<file path="src/rtl/nibble_serial_subtractor_if.sv">
// Handshake and operand/result bundle for the nibble-serial subtractor.
// The master side drives the request; the slave side returns status and results.
interface nibble_serial_subtractor_if #(
  parameter int WIDTH = 32
);
  logic             start;
  logic [WIDTH-1:0] in1;
  logic [WIDTH-1:0] in2;
  logic             bin;
  logic             busy;
  logic             done;
  logic [WIDTH-1:0] diff;
  logic             bout;
  logic             zero;
  logic             ovf;

  modport master (
    output start, in1, in2, bin,
    input  busy, done, diff, bout, zero, ovf
  );

  modport slave (
    input  start, in1, in2, bin,
    output busy, done, diff, bout, zero, ovf
  );
endinterface

</file>
<file path="src/rtl/nibble_serial_subtractor.sv">
// Multi-cycle subtractor: in1 - in2 - bin, one SLICE-bit slice per clock,
// with the borrow carried between slices in a register.
//
//   state | meaning
//   ------+--------------------------------------------------------------
//   IDLE  | waiting for start; results held from the last completion
//   RUN   | processing slice cnt_q; final slice publishes results + done
module nibble_serial_subtractor #(
  parameter int WIDTH = 32,
  parameter int SLICE = 4
) (
  input  logic                       clk,
  input  logic                       rst_n,
  nibble_serial_subtractor_if.slave  bus
);
  localparam int N   = WIDTH / SLICE;
  localparam int CW  = (N > 1) ? $clog2(N) : 1;
  localparam int MSB = WIDTH - 1;

  typedef enum logic {
    IDLE = 1'b0,
    RUN  = 1'b1
  } state_t;

  state_t           state_q;
  logic [CW-1:0]    cnt_q;
  logic             borrow_q;
  logic [WIDTH-1:0] a_q;
  logic [WIDTH-1:0] b_q;
  logic [WIDTH-1:0] acc_q;

  logic             busy_q;
  logic             done_q;
  logic [WIDTH-1:0] diff_q;
  logic             bout_q;
  logic             zero_q;
  logic             ovf_q;

  int               slice_lsb;
  logic [SLICE-1:0] a_slice;
  logic [SLICE-1:0] b_slice;
  logic [SLICE:0]   slice_sum;
  logic [WIDTH-1:0] acc_next;
  logic             borrow_next;
  logic             last_slice;

  // Subtraction as addition of the inverted subtrahend; carry-in is the
  // inverted borrow, and the new borrow is the inverted carry-out.
  always_comb begin
    slice_lsb   = int'(cnt_q) * SLICE;
    a_slice     = a_q[slice_lsb +: SLICE];
    b_slice     = b_q[slice_lsb +: SLICE];
    slice_sum   = {1'b0, a_slice} + {1'b0, ~b_slice} + {{SLICE{1'b0}}, ~borrow_q};
    acc_next    = acc_q;
    acc_next[slice_lsb +: SLICE] = slice_sum[SLICE-1:0];
    borrow_next = ~slice_sum[SLICE];
    last_slice  = (cnt_q == CW'(N - 1));
  end

  always_ff @(posedge clk or negedge rst_n) begin
    if (!rst_n) begin
      state_q  <= IDLE;
      cnt_q    <= '0;
      borrow_q <= 1'b0;
      a_q      <= '0;
      b_q      <= '0;
      acc_q    <= '0;
      busy_q   <= 1'b0;
      done_q   <= 1'b0;
      diff_q   <= '0;
      bout_q   <= 1'b0;
      zero_q   <= 1'b0;
      ovf_q    <= 1'b0;
    end else begin
      done_q <= 1'b0;
      case (state_q)
        IDLE: begin
          if (bus.start) begin
            a_q      <= bus.in1;
            b_q      <= bus.in2;
            borrow_q <= bus.bin;
            cnt_q    <= '0;
            acc_q    <= '0;
            busy_q   <= 1'b1;
            state_q  <= RUN;
          end
        end
        RUN: begin
          acc_q    <= acc_next;
          borrow_q <= borrow_next;
          cnt_q    <= cnt_q + 1'b1;
          if (last_slice) begin
            // Results publish only here, so partial sums never reach diff.
            diff_q  <= acc_next;
            bout_q  <= borrow_next;
            zero_q  <= (acc_next == '0);
            ovf_q   <= (a_q[MSB] != b_q[MSB]) && (acc_next[MSB] != a_q[MSB]);
            done_q  <= 1'b1;
            busy_q  <= 1'b0;
            cnt_q   <= '0;
            state_q <= IDLE;
          end
        end
        default: begin
          busy_q  <= 1'b0;
          state_q <= IDLE;
        end
      endcase
    end
  end

  assign bus.busy = busy_q;
  assign bus.done = done_q;
  assign bus.diff = diff_q;
  assign bus.bout = bout_q;
  assign bus.zero = zero_q;
  assign bus.ovf  = ovf_q;
endmodule

</file>
<file path="src/flat_wrapper.sv">
// flat-port wrapper written by rule: the top's interface ports become plain ports
module nibble_serial_subtractor_flat 
#(
  parameter int WIDTH = 32,
  parameter int SLICE = 4
)
  (clk, rst_n, bus_start, bus_in1, bus_in2, bus_bin, bus_busy, bus_done, bus_diff, bus_bout, bus_zero, bus_ovf);
  nibble_serial_subtractor_if #(.WIDTH(WIDTH)) bus_i ();
  input  logic clk;
  input  logic rst_n;
  input wire logic [$bits(bus_i.start)-1:0] bus_start;
  input wire logic [$bits(bus_i.in1)-1:0] bus_in1;
  input wire logic [$bits(bus_i.in2)-1:0] bus_in2;
  input wire logic [$bits(bus_i.bin)-1:0] bus_bin;
  output wire logic [$bits(bus_i.busy)-1:0] bus_busy;
  output wire logic [$bits(bus_i.done)-1:0] bus_done;
  output wire logic [$bits(bus_i.diff)-1:0] bus_diff;
  output wire logic [$bits(bus_i.bout)-1:0] bus_bout;
  output wire logic [$bits(bus_i.zero)-1:0] bus_zero;
  output wire logic [$bits(bus_i.ovf)-1:0] bus_ovf;
  assign bus_i.start = bus_start;
  assign bus_i.in1 = bus_in1;
  assign bus_i.in2 = bus_in2;
  assign bus_i.bin = bus_bin;
  assign bus_busy = bus_i.busy;
  assign bus_done = bus_i.done;
  assign bus_diff = bus_i.diff;
  assign bus_bout = bus_i.bout;
  assign bus_zero = bus_i.zero;
  assign bus_ovf = bus_i.ovf;
  nibble_serial_subtractor #(.WIDTH(WIDTH), .SLICE(SLICE)) u_core (.clk(clk), .rst_n(rst_n), .bus(bus_i));
endmodule
</file>
<file path="config.mk">
export PLATFORM = asap7
export DESIGN_NAME = nibble_serial_subtractor_flat
export DESIGN_NICKNAME = d
export VERILOG_FILES = /design/src/rtl/nibble_serial_subtractor_if.sv /design/src/rtl/nibble_serial_subtractor.sv /design/src/flat_wrapper.sv
export SDC_FILE = /design/constraint.sdc
export NUM_CORES = 1
export LEC_CHECK = 0
export BUFFER_PORTS_ARGS = -buffer_cell BUFx3_ASAP7_75t_R
export CAP_MARGIN = 15
export CORE_MARGIN = 2.5
export CORE_UTILIZATION = 45
export CORNER = WC
export CTS_BUF_LIST = BUFx4_ASAP7_75t_R BUFx8_ASAP7_75t_R
export CTS_CLUSTER_DIAMETER = 8
export DETAILED_ROUTE_END_ITERATION = 7
export HOLD_SLACK_MARGIN = 5.0
export PLACE_DENSITY = 0.64
export SLEW_MARGIN = 10
export SYNTH_ARGS = -nofsm -noshare
export SYNTH_HDL_FRONTEND = slang
export SYNTH_SLANG_ARGS = --single-unit
</file>
<file path="constraint.sdc">
# times in ps, capacitances in fF
create_clock -name clk -period 2410 [get_ports clk]
set_clock_uncertainty 5 [all_clocks]
set_input_delay 120.5 -clock clk [delete_from_list [all_inputs] [get_ports clk]]
set_output_delay 120.5 -clock clk [all_outputs]
set_load 5 [all_outputs]
</file>
# Word-level counts from Yosys, hierarchy flattened
# Cells that the tools add are included.
# classes
addsub	4
n_eq_ne	5
shifts	4
muxes	16
reduce_logical	5
n_bitwise	4
# ops
op	count
$pmux W32 S2	1
$shiftx A32 B6 Y4	2
$neg A5 Y33	1
$shift A4 B33 Y32 const A	1
$shiftx A4 B33 Y32	1
$bwmux W32	1
$logic_not A32 Y1	1
$mux W32	1
$mux W1	7
$mux W3	2
$pmux W1 S2	3
$pmux W3 S2	1
$reduce_and A2 Y1	3
$add A4 B4 Y5	1
$add A5 B1 Y5	1
$ne A2 B2 Y1 const B	2
$not A4 Y4	1
$add A3 B1 Y3 const B	1
$eq A3 B3 Y1 const B	1
$not A1 Y1	3
$ne A1 B1 Y1	2
$logic_and A1 B1 Y1	1
# word_totals
elab_cells	50
register_bits	138
output_inout_bits	37
inputBits	68

# Depth between registers and ports, before layout
# Gate-level depths: netlist of run 1.
# logic_depth
ltp_word	8
depth_mapped	16
depth_no_buf	14

# Worst setup path after synthesis of run 1
# OpenSTA, ideal clock, no wires.
# synth_timing
kind	register -> register
from	register u_core.cnt_q[1]
to	register u_core.zero_q (netlist: u_core.bus.zero)
setup_ps	34.4
arrival_ps	934.0
path_stages_with_launch	17
period_less_slack_ps	973.4
slack_ps	1436.6
required_time_ps	2370.6
path_buffers	3
path_cell_list	DFFASRHQNx1 > BUFx12f > BUFx3 > BUFx2 > AND2x2 > AO21x1 > OA211x2 > AO21x1 > FAx1 > FAx1 > INVx1 > AO22x1 > AND4x1 > AND5x1 > AND3x1 > AND5x1 > AO31x2
# synth_between
elab_chain_cells	7
word_cells_on_any_way	12
cone_classes	add/sub (3); eq/ne (1); shift (4); mux (1); bitwise (1); reduce/logical (2)
# synth_lines
element	line	rtl
from (decl)	nibble_serial_subtractor.sv:26	logic [CW-1:0] cnt_q;
from (signal assigned)	nibble_serial_subtractor.sv:91	cnt_q <= cnt_q + 1'b1;
$shiftx A32 B6 Y4	nibble_serial_subtractor.sv:52	b_slice = b_q[slice_lsb +: SLICE];
$not A4 Y4	nibble_serial_subtractor.sv:53	slice_sum = {1'b0, a_slice} + {1'b0, ~b_slice} + {{SLICE{1'b0}}, ~borrow_q};
$add A4 B4 Y5	nibble_serial_subtractor.sv:53	
$add A5 B1 Y5	nibble_serial_subtractor.sv:53	
$shiftx A4 B33 Y32	nibble_serial_subtractor.sv:55	acc_next[slice_lsb +: SLICE] = slice_sum[SLICE-1:0];
$bwmux W32	nibble_serial_subtractor.sv:55	
$logic_not A32 Y1	nibble_serial_subtractor.sv:96	zero_q <= (acc_next == '0);
to (signal assigned)	nibble_serial_subtractor.sv:96	
to (decl)	nibble_serial_subtractor.sv:36	logic zero_q;
# Parallel ways exist; a longest one is shown, timed or not.
# A chain may end at the register's enable or synchronous reset.

# Worst setup path in the final report of run 1
# Same ends and word-level chain as after synthesis.

==> impl_results.md, run 1 <==
* Hold_sp: bus_in1[6]
* Largest family of logic cells by synthesized area: compound AO/OA/AOI/OAI gates
* Root Buffer: BUFx4
* Max IR drop VDD at 1.10 mV
* Horiz. Die Dim at 20.5 um
* Initial drt markers at 228
* RSZ-0062 raised after global routing: no
* CP Data Required Time at 2488 ps
* Fill cells at 1298
* CTS tree: built
* Tmin final at 1059 ps
* Fmax at 0.944 GHz
* Kind of critical path: reg -> reg
* Yosys reg bits at 138
* Cell Pwr Density at 2930 nW/um2
* Vias in the first global route at 6781
* FFs w/ async S/R, synth at 1.00
* Gr usage total at 0.0704
* Final Cycle Share at 0.439
* CP endpoint kind: register
* Pint at 214 uW
* Detailed Route WL at 2450 um
* Syn Std Cell Area at 107 um2
* Port Buffers at 104
* Clock tree buffer depth at 2
* Post-synthesis simple-gate area fraction at 0.192
* Worst hold path class: in -> reg
* Largest net degree at the start of global routing at 71
* Synth Flop Type: DFFASRHQNx1
* Final setup fails at 0
* Clock power frac at 0.118
* Status: completed
* Post-synthesis xor/xnor area fraction at 0.00312
* IO Pins at 105
* Post-Place Cell Area at 122 um2
* Power, Total at 372 uW
* Worst-path clk slew at 28 ps
* Resized Gates After CTS at 0
* Adder-Cell Fraction of Synth Area at 0.00624
* Post-synth cell types at 39
* Remaining Overflow, GRT at 0
* Post-DP HPWL at 1770 um
* Cts hold-fix bufs at 0
* NetSw at 157 uW
* Worst Setup SP: u_core.cnt_q[1]
* Starting density of the core at 0.462
* CTS sink count at 138
* Synth warn at 1
* Post-layout instance count excluding filler cells at 1088
* Static Leak at 1.13 uW
* Die Y at 20.5 um
* Crit start category: register
* Remaining DRCs at 0
* Core Area at 233 um2
* TritonCTS Buffers at 17
* Sequential share of the synthesized area at 0.487
* Routed wl M4 at 237 um
* Share of cells above drive strength 1 at 0.293
* H-tree depth at 4
* Wl on M2 at 949 um
* M3 Wirelength at 1160 um
* Finished Core Util at 0.545
* CP Max Fanout at 30
* Number of max-cap violations at 0
* Nets at 1033
* Wire length of the first global-routing pass at 3730 um
* Area of the multi-input gates at 47.2 um2
* Worst Max-Slew Pin Slew at 266 ps
* Sw Ratio at 0.421
* Row Count at 56
* Full die area at 418 um2
* Logic pwr share at 0.580
* P&R area growth vs syn at 18.1%
* TNS Setup at 0 ps
* Slew HR at 0.169
* Worst Path Arrival at 1138 ps
* Clock latency on the worst-skew pair at 117 ps
* Vias per Instance at 6.83
* Reg2reg start: u_core.cnt_q[1]
* Fin. Hold Viols at 0
* Post-route ant nets at 0
* Fin. max-slew vios at 0
* GP Congestion at 0.538
* DR WL/cell at 2.25 um
* Design Area, Final at 127 um2
* Post-Place Cells at 1055
* Ant diodes at 0
* Via count at 7431
* Avg Cell Area, Syn at 0.144 um2
* Drt pass-1 iters at 4
* Sequential share of power at 0.301
* Register area at 52.3 um2
* Postcts setup bufs at 0
* Compound-Gate Fraction of Synth Area at 0.237
* Cells after synthesis at 744
[Yosys cell counts, types with 2 or more instances]
library cell / number / area, um2
AND2x2: 47 / 4.11
AND3x1: 33 / 2.89
AND4x1: 5 / 0.510
AND5x1: 2 / 0.233
AO21x1: 122 / 10.7
AO221x1: 4 / 0.583
AO222x2: 2 / 0.350
AO22x1: 2 / 0.262
AO31x2: 5 / 1.17
AOI211x1: 2 / 0.350
AOI21x1: 12 / 1.40
BUFx12f: 3 / 0.787
BUFx2: 40 / 2.92
BUFx3: 9 / 0.787
BUFx6f: 2 / 0.292
DFFASRHQNx1: 138 / 52.3
FAx1: 2 / 0.408
INVx1: 69 / 3.02
INVx2: 2 / 0.117
MAJx2: 2 / 0.262
NAND2x1: 36 / 3.15
NOR2x1: 70 / 6.12
OA211x2: 21 / 2.45
OA21x2: 41 / 4.18
OA22x2: 2 / 0.292
OAI21x1: 28 / 3.27
OR2x2: 7 / 0.612
OR3x1: 25 / 2.19
[per-stage QoR]
stage	hold slack (ps)	setup WS, ps
3_3_place_gp	79.6	1380
6_report	24.1	1351
2_1_floorplan	76.0	1437
3_5_place_dp	82.4	1359
5_1_grt	13.3	1314
4_1_cts	15.8	1350
[registers in the layout, indices dropped and copies added (netlist names)]
signal,cells
u_core.bus.done,1
u_core.borrow_q,1
u_core.b_q,32
u_core.state_q,1
u_core.bus.bout,1
u_core.cnt_q,3
u_core.a_q,32
u_core.bus.diff,32
u_core.bus.zero,1
u_core.bus.ovf,1
u_core.bus.busy,1
u_core.acc_q,32
[final timing paths]
path | to | cells past startpoint | slack [ps]
hold / removal | u_core.a_q[6] | 2 | 24
min in group asynchronous | u_core.bus.diff[15] | 2 | 27
setup / recovery | u_core.bus.zero | 15 | 1351
setup reg to reg | u_core.bus.zero | 15 | 1351
max in group asynchronous | u_core.b_q[11] | 3 | 2144
hold reg to reg | u_core.bus.diff[0] | 1 | 81
[layout make-up]
class,count,share of cell area
tie cells,138,0.0476
well taps,112,0.0257
repair buffers,117,0.0809
multi-input cells,480,0.372
flip-flops and latches,138,0.412
inverters,71,0.0248
clock buffers,19,0.0250
clock inverters,13,0.0122
[cells in the final DEF, fill, tap and decap left out, types with 5 or more instances in the layout]
cell / instances
BUFx3: 103
TIEHIx1: 138
AND2x2: 47
DFFASRHQNx1: 138
OAI21x1: 28
AO31x2: 5
NAND2x1: 36
INVx4: 5
OA211x2: 21
INVx2: 6
OR2x2: 7
INVx1: 68
AND3x1: 33
OR3x1: 25
AOI21x1: 12
NOR2x1: 70
BUFx8: 17
AND4x1: 5
BUFx2: 10
AO21x1: 122
OA21x2: 41
[worst max-delay path, cell delays in order (launching register included)]
cell	delay, ps
DFFASRHQNx1	164
BUFx2	134
NOR2x1	91
AND2x2	71
AO222x2	70
OR2x2	41
INVx1	22
FAx1	59
BUFx2	53
INVx1	32
AO22x1	42
AND4x1	41
AND5x1	63
AND3x1	39
AND5x1	62
AO31x2	32
[layer usage]
| metal | GRT usage | part of all wire | up-vias |
|---|---|---|---|
| M4 | 0.0325 | 0.097 | 70 |
| M5 | 0.0251 | 0.044 | 0 |
| M7 | 0 | 0 | - |
| M6 | 0 | 0 | 0 |
| M1 | - | - | 2785 |
| M3 | 0.134 | 0.47 | 361 |
| M2 | 0.155 | 0.39 | 4215 |
[power groups by stage]
stage	Sequential [uW]	Clock, uW	Combinational [uW]
after floorplan	109	0	188
after global placement	113	0	215
after detailed placement	113	0	216
after CTS	112	44.6	217
after global routing	114	46.1	227
final	112	43.9	216
[cell families (layout without fill, tap and decap cells)]
family	count (synthesis)	count (layout)
AOI/OAI and AO/OA	244	244
adders and majority gates	4	4
other	1	138
xor gates and xnor gates	2	2
buffers and inverters	125	220
and+or+nand+nor	230	230
DFF	138	138
Power figures use the tool's default switching activity.
==> run 2, diff against run 1 <==
- clock period: 2410 -> 1003 ps (I/O delays scaled with it)
==> impl_results.md, run 2 (synthesized netlist as in run 1, its figures left out) <==
* IO Pins at 105
* DR WL/cell at 2.03 um
* Design Area, Final at 140 um2
* Clock tree buffer depth at 2
* Clock latency on the worst-skew pair at 117 ps
* Nets at 1223
* Fin. max-slew vios at 0
* Worst Path Arrival at 978 ps
* CP max stage cell: DFFASRHQNx1
* Via count at 8338
* Static Leak at 1.33 uW
* P&R area growth vs syn at 30.7%
* Final Cycle Share at 0.896
* Vias per Instance at 6.53
* Finished Core Util at 0.603
* Crit path largest cell delay at 94 ps
* Initial drt markers at 258
* RSZ-0062 raised after global routing: no
* Leading cell types in the layout, fill and taps excluded: BUFx2, DFFASRHQNx1, TIEHIx1
* CP endpoint kind: register
* CTS tree: built
* M3 Track Usage GR at 0.146
* Die Y at 20.5 um
* Worst hold path class: in -> reg
* Remaining Overflow, GRT at 0
* TNS Setup at 0 ps
* Vias in the first global route at 7530
* Number of max-cap violations at 0
* Final setup fails at 0
* Post-Place Cell Area at 122 um2
* Wire length of the first global-routing pass at 3990 um
* Worst Setup SP: u_core.cnt_q[1]
* Core Area at 233 um2
* Final worst slack at 104 ps
* Routing usage on M2 at 0.167
* H-tree depth at 4
* Post-Place Setup Slack at 110 ps
* Reg2reg start: u_core.cnt_q[1]
* Fin. Hold Viols at 0
* Worst Max-Slew Pin Slew at 261 ps
* Setup slack, reg-to-reg at 104 ps
* Port Buffers at 104
* Most Crowded Layer GR: M2
* Share of cells above drive strength 1 at 0.408
* CTS sink count at 138
* CP Max Fanout at 42
* Gr usage total at 0.0739
* Max IR drop VDD at 2.72 mV
* Largest net degree at the start of global routing at 89
* Hold_sp: bus_in2[24]
* Fmax at 1.11 GHz
* TritonCTS Buffers at 17
* Post-DP HPWL at 1810 um
* Horiz. Die Dim at 20.5 um
* GP Congestion at 0.548
* Row Count at 56
* Remaining DRCs at 0
* Worst-path clk slew at 26 ps
* Slew HR at 0.186
* Commonest non-fill, non-tap cell in the layout: BUFx2
* Detailed Route WL at 2590 um
* Full die area at 418 um2
* Tmin final at 899 ps
* CP Data Required Time at 1082 ps
* Starting density of the core at 0.462
* Drt pass-1 iters at 4
* Post-route ant nets at 0
* M4 Resource Use GR at 0.0273
* Critical path, cell by cell: BUFx5 > NOR2x1 > AND2x2 > AO222x2 > OR2x2 > INVx1 > FAx1 > INVx1 > AO22x1 > AND4x1 > AND5x1 > AND3x1 > AND5x1 > AO31x2
* Crit start category: register
* Kind of critical path: reg -> reg
* Ant diodes at 0
* Root Buffer: BUFx4
* Status: completed
* Cell Pwr Density at 6500 nW/um2
[run 2: routing by layer]
metal  vias to the layer above  share of wire  wire length [um]
M7                           -              0                 0
M6                           0              0                 0
M5                           0          0.034                89
M4                          69           0.10               262
M3                         509           0.49              1270
M2                        4595           0.37               965
M1                        3165              -                 -
[run 2: path summary, 6_finish.rpt]
path	endpoint	depth (start not counted)
worst max-delay path	u_core.bus.zero	14
worst min-delay path	u_core.b_q[24]	4
worst max register to register	u_core.bus.zero	14
worst min register to register	u_core.bus.diff[0]	1
max in group asynchronous	u_core.acc_q[5]	4
min in group asynchronous	u_core.bus.diff[14]	4
[run 2: layout make-up]
cell class | count | area (um2)
clock buffer | 18 | 3.00
clock inverter | 13 | 1.20
fill | 1212 | 92.3
inverter | 71 | 3.15
multi-input combinational | 480 | 47.2
sequential | 138 | 52.3
tap | 112 | 3.27
tie | 138 | 6.04
timing repair buffer | 307 | 24.2
[run 2: critical path, delay by kind of cell, from the launching register on]
family	cells	cell delay [ps]
DFF	1	94
buffers and inverters	3	144
AOI/OAI and AO/OA	3	148
and+or+nand+nor	7	391
adders and majority gates	1	80
[run 2: metrics by stage]
stage / power, uW / hold slack, ps / std cells
finish: 912 / 13.1 / 1277
global route: 948 / 5.32 / 1277
CTS: 912 / 5.05 / 1256
detailed placement: 788 / 79.5 / 1058
global placement: 785 / 79.1 / 1058
floorplan: 713 / 16.9 / 881
[run 2: power breakdown]
group          leakage [uW]  switching, uW  internal, uW
clock                0.0759           52.9          50.6
combinational         0.928            281           255
sequential            0.329           47.1           224
total                  1.33            382           529
[run 2: repair_timing]
item | 4_1_cts | 5_1_grt
hold endpoints to repair | 153 | 21
hold buffers | 167 | 21
endpoints found under the setup margin | 0 | 0
setup buffers | 0 | 0
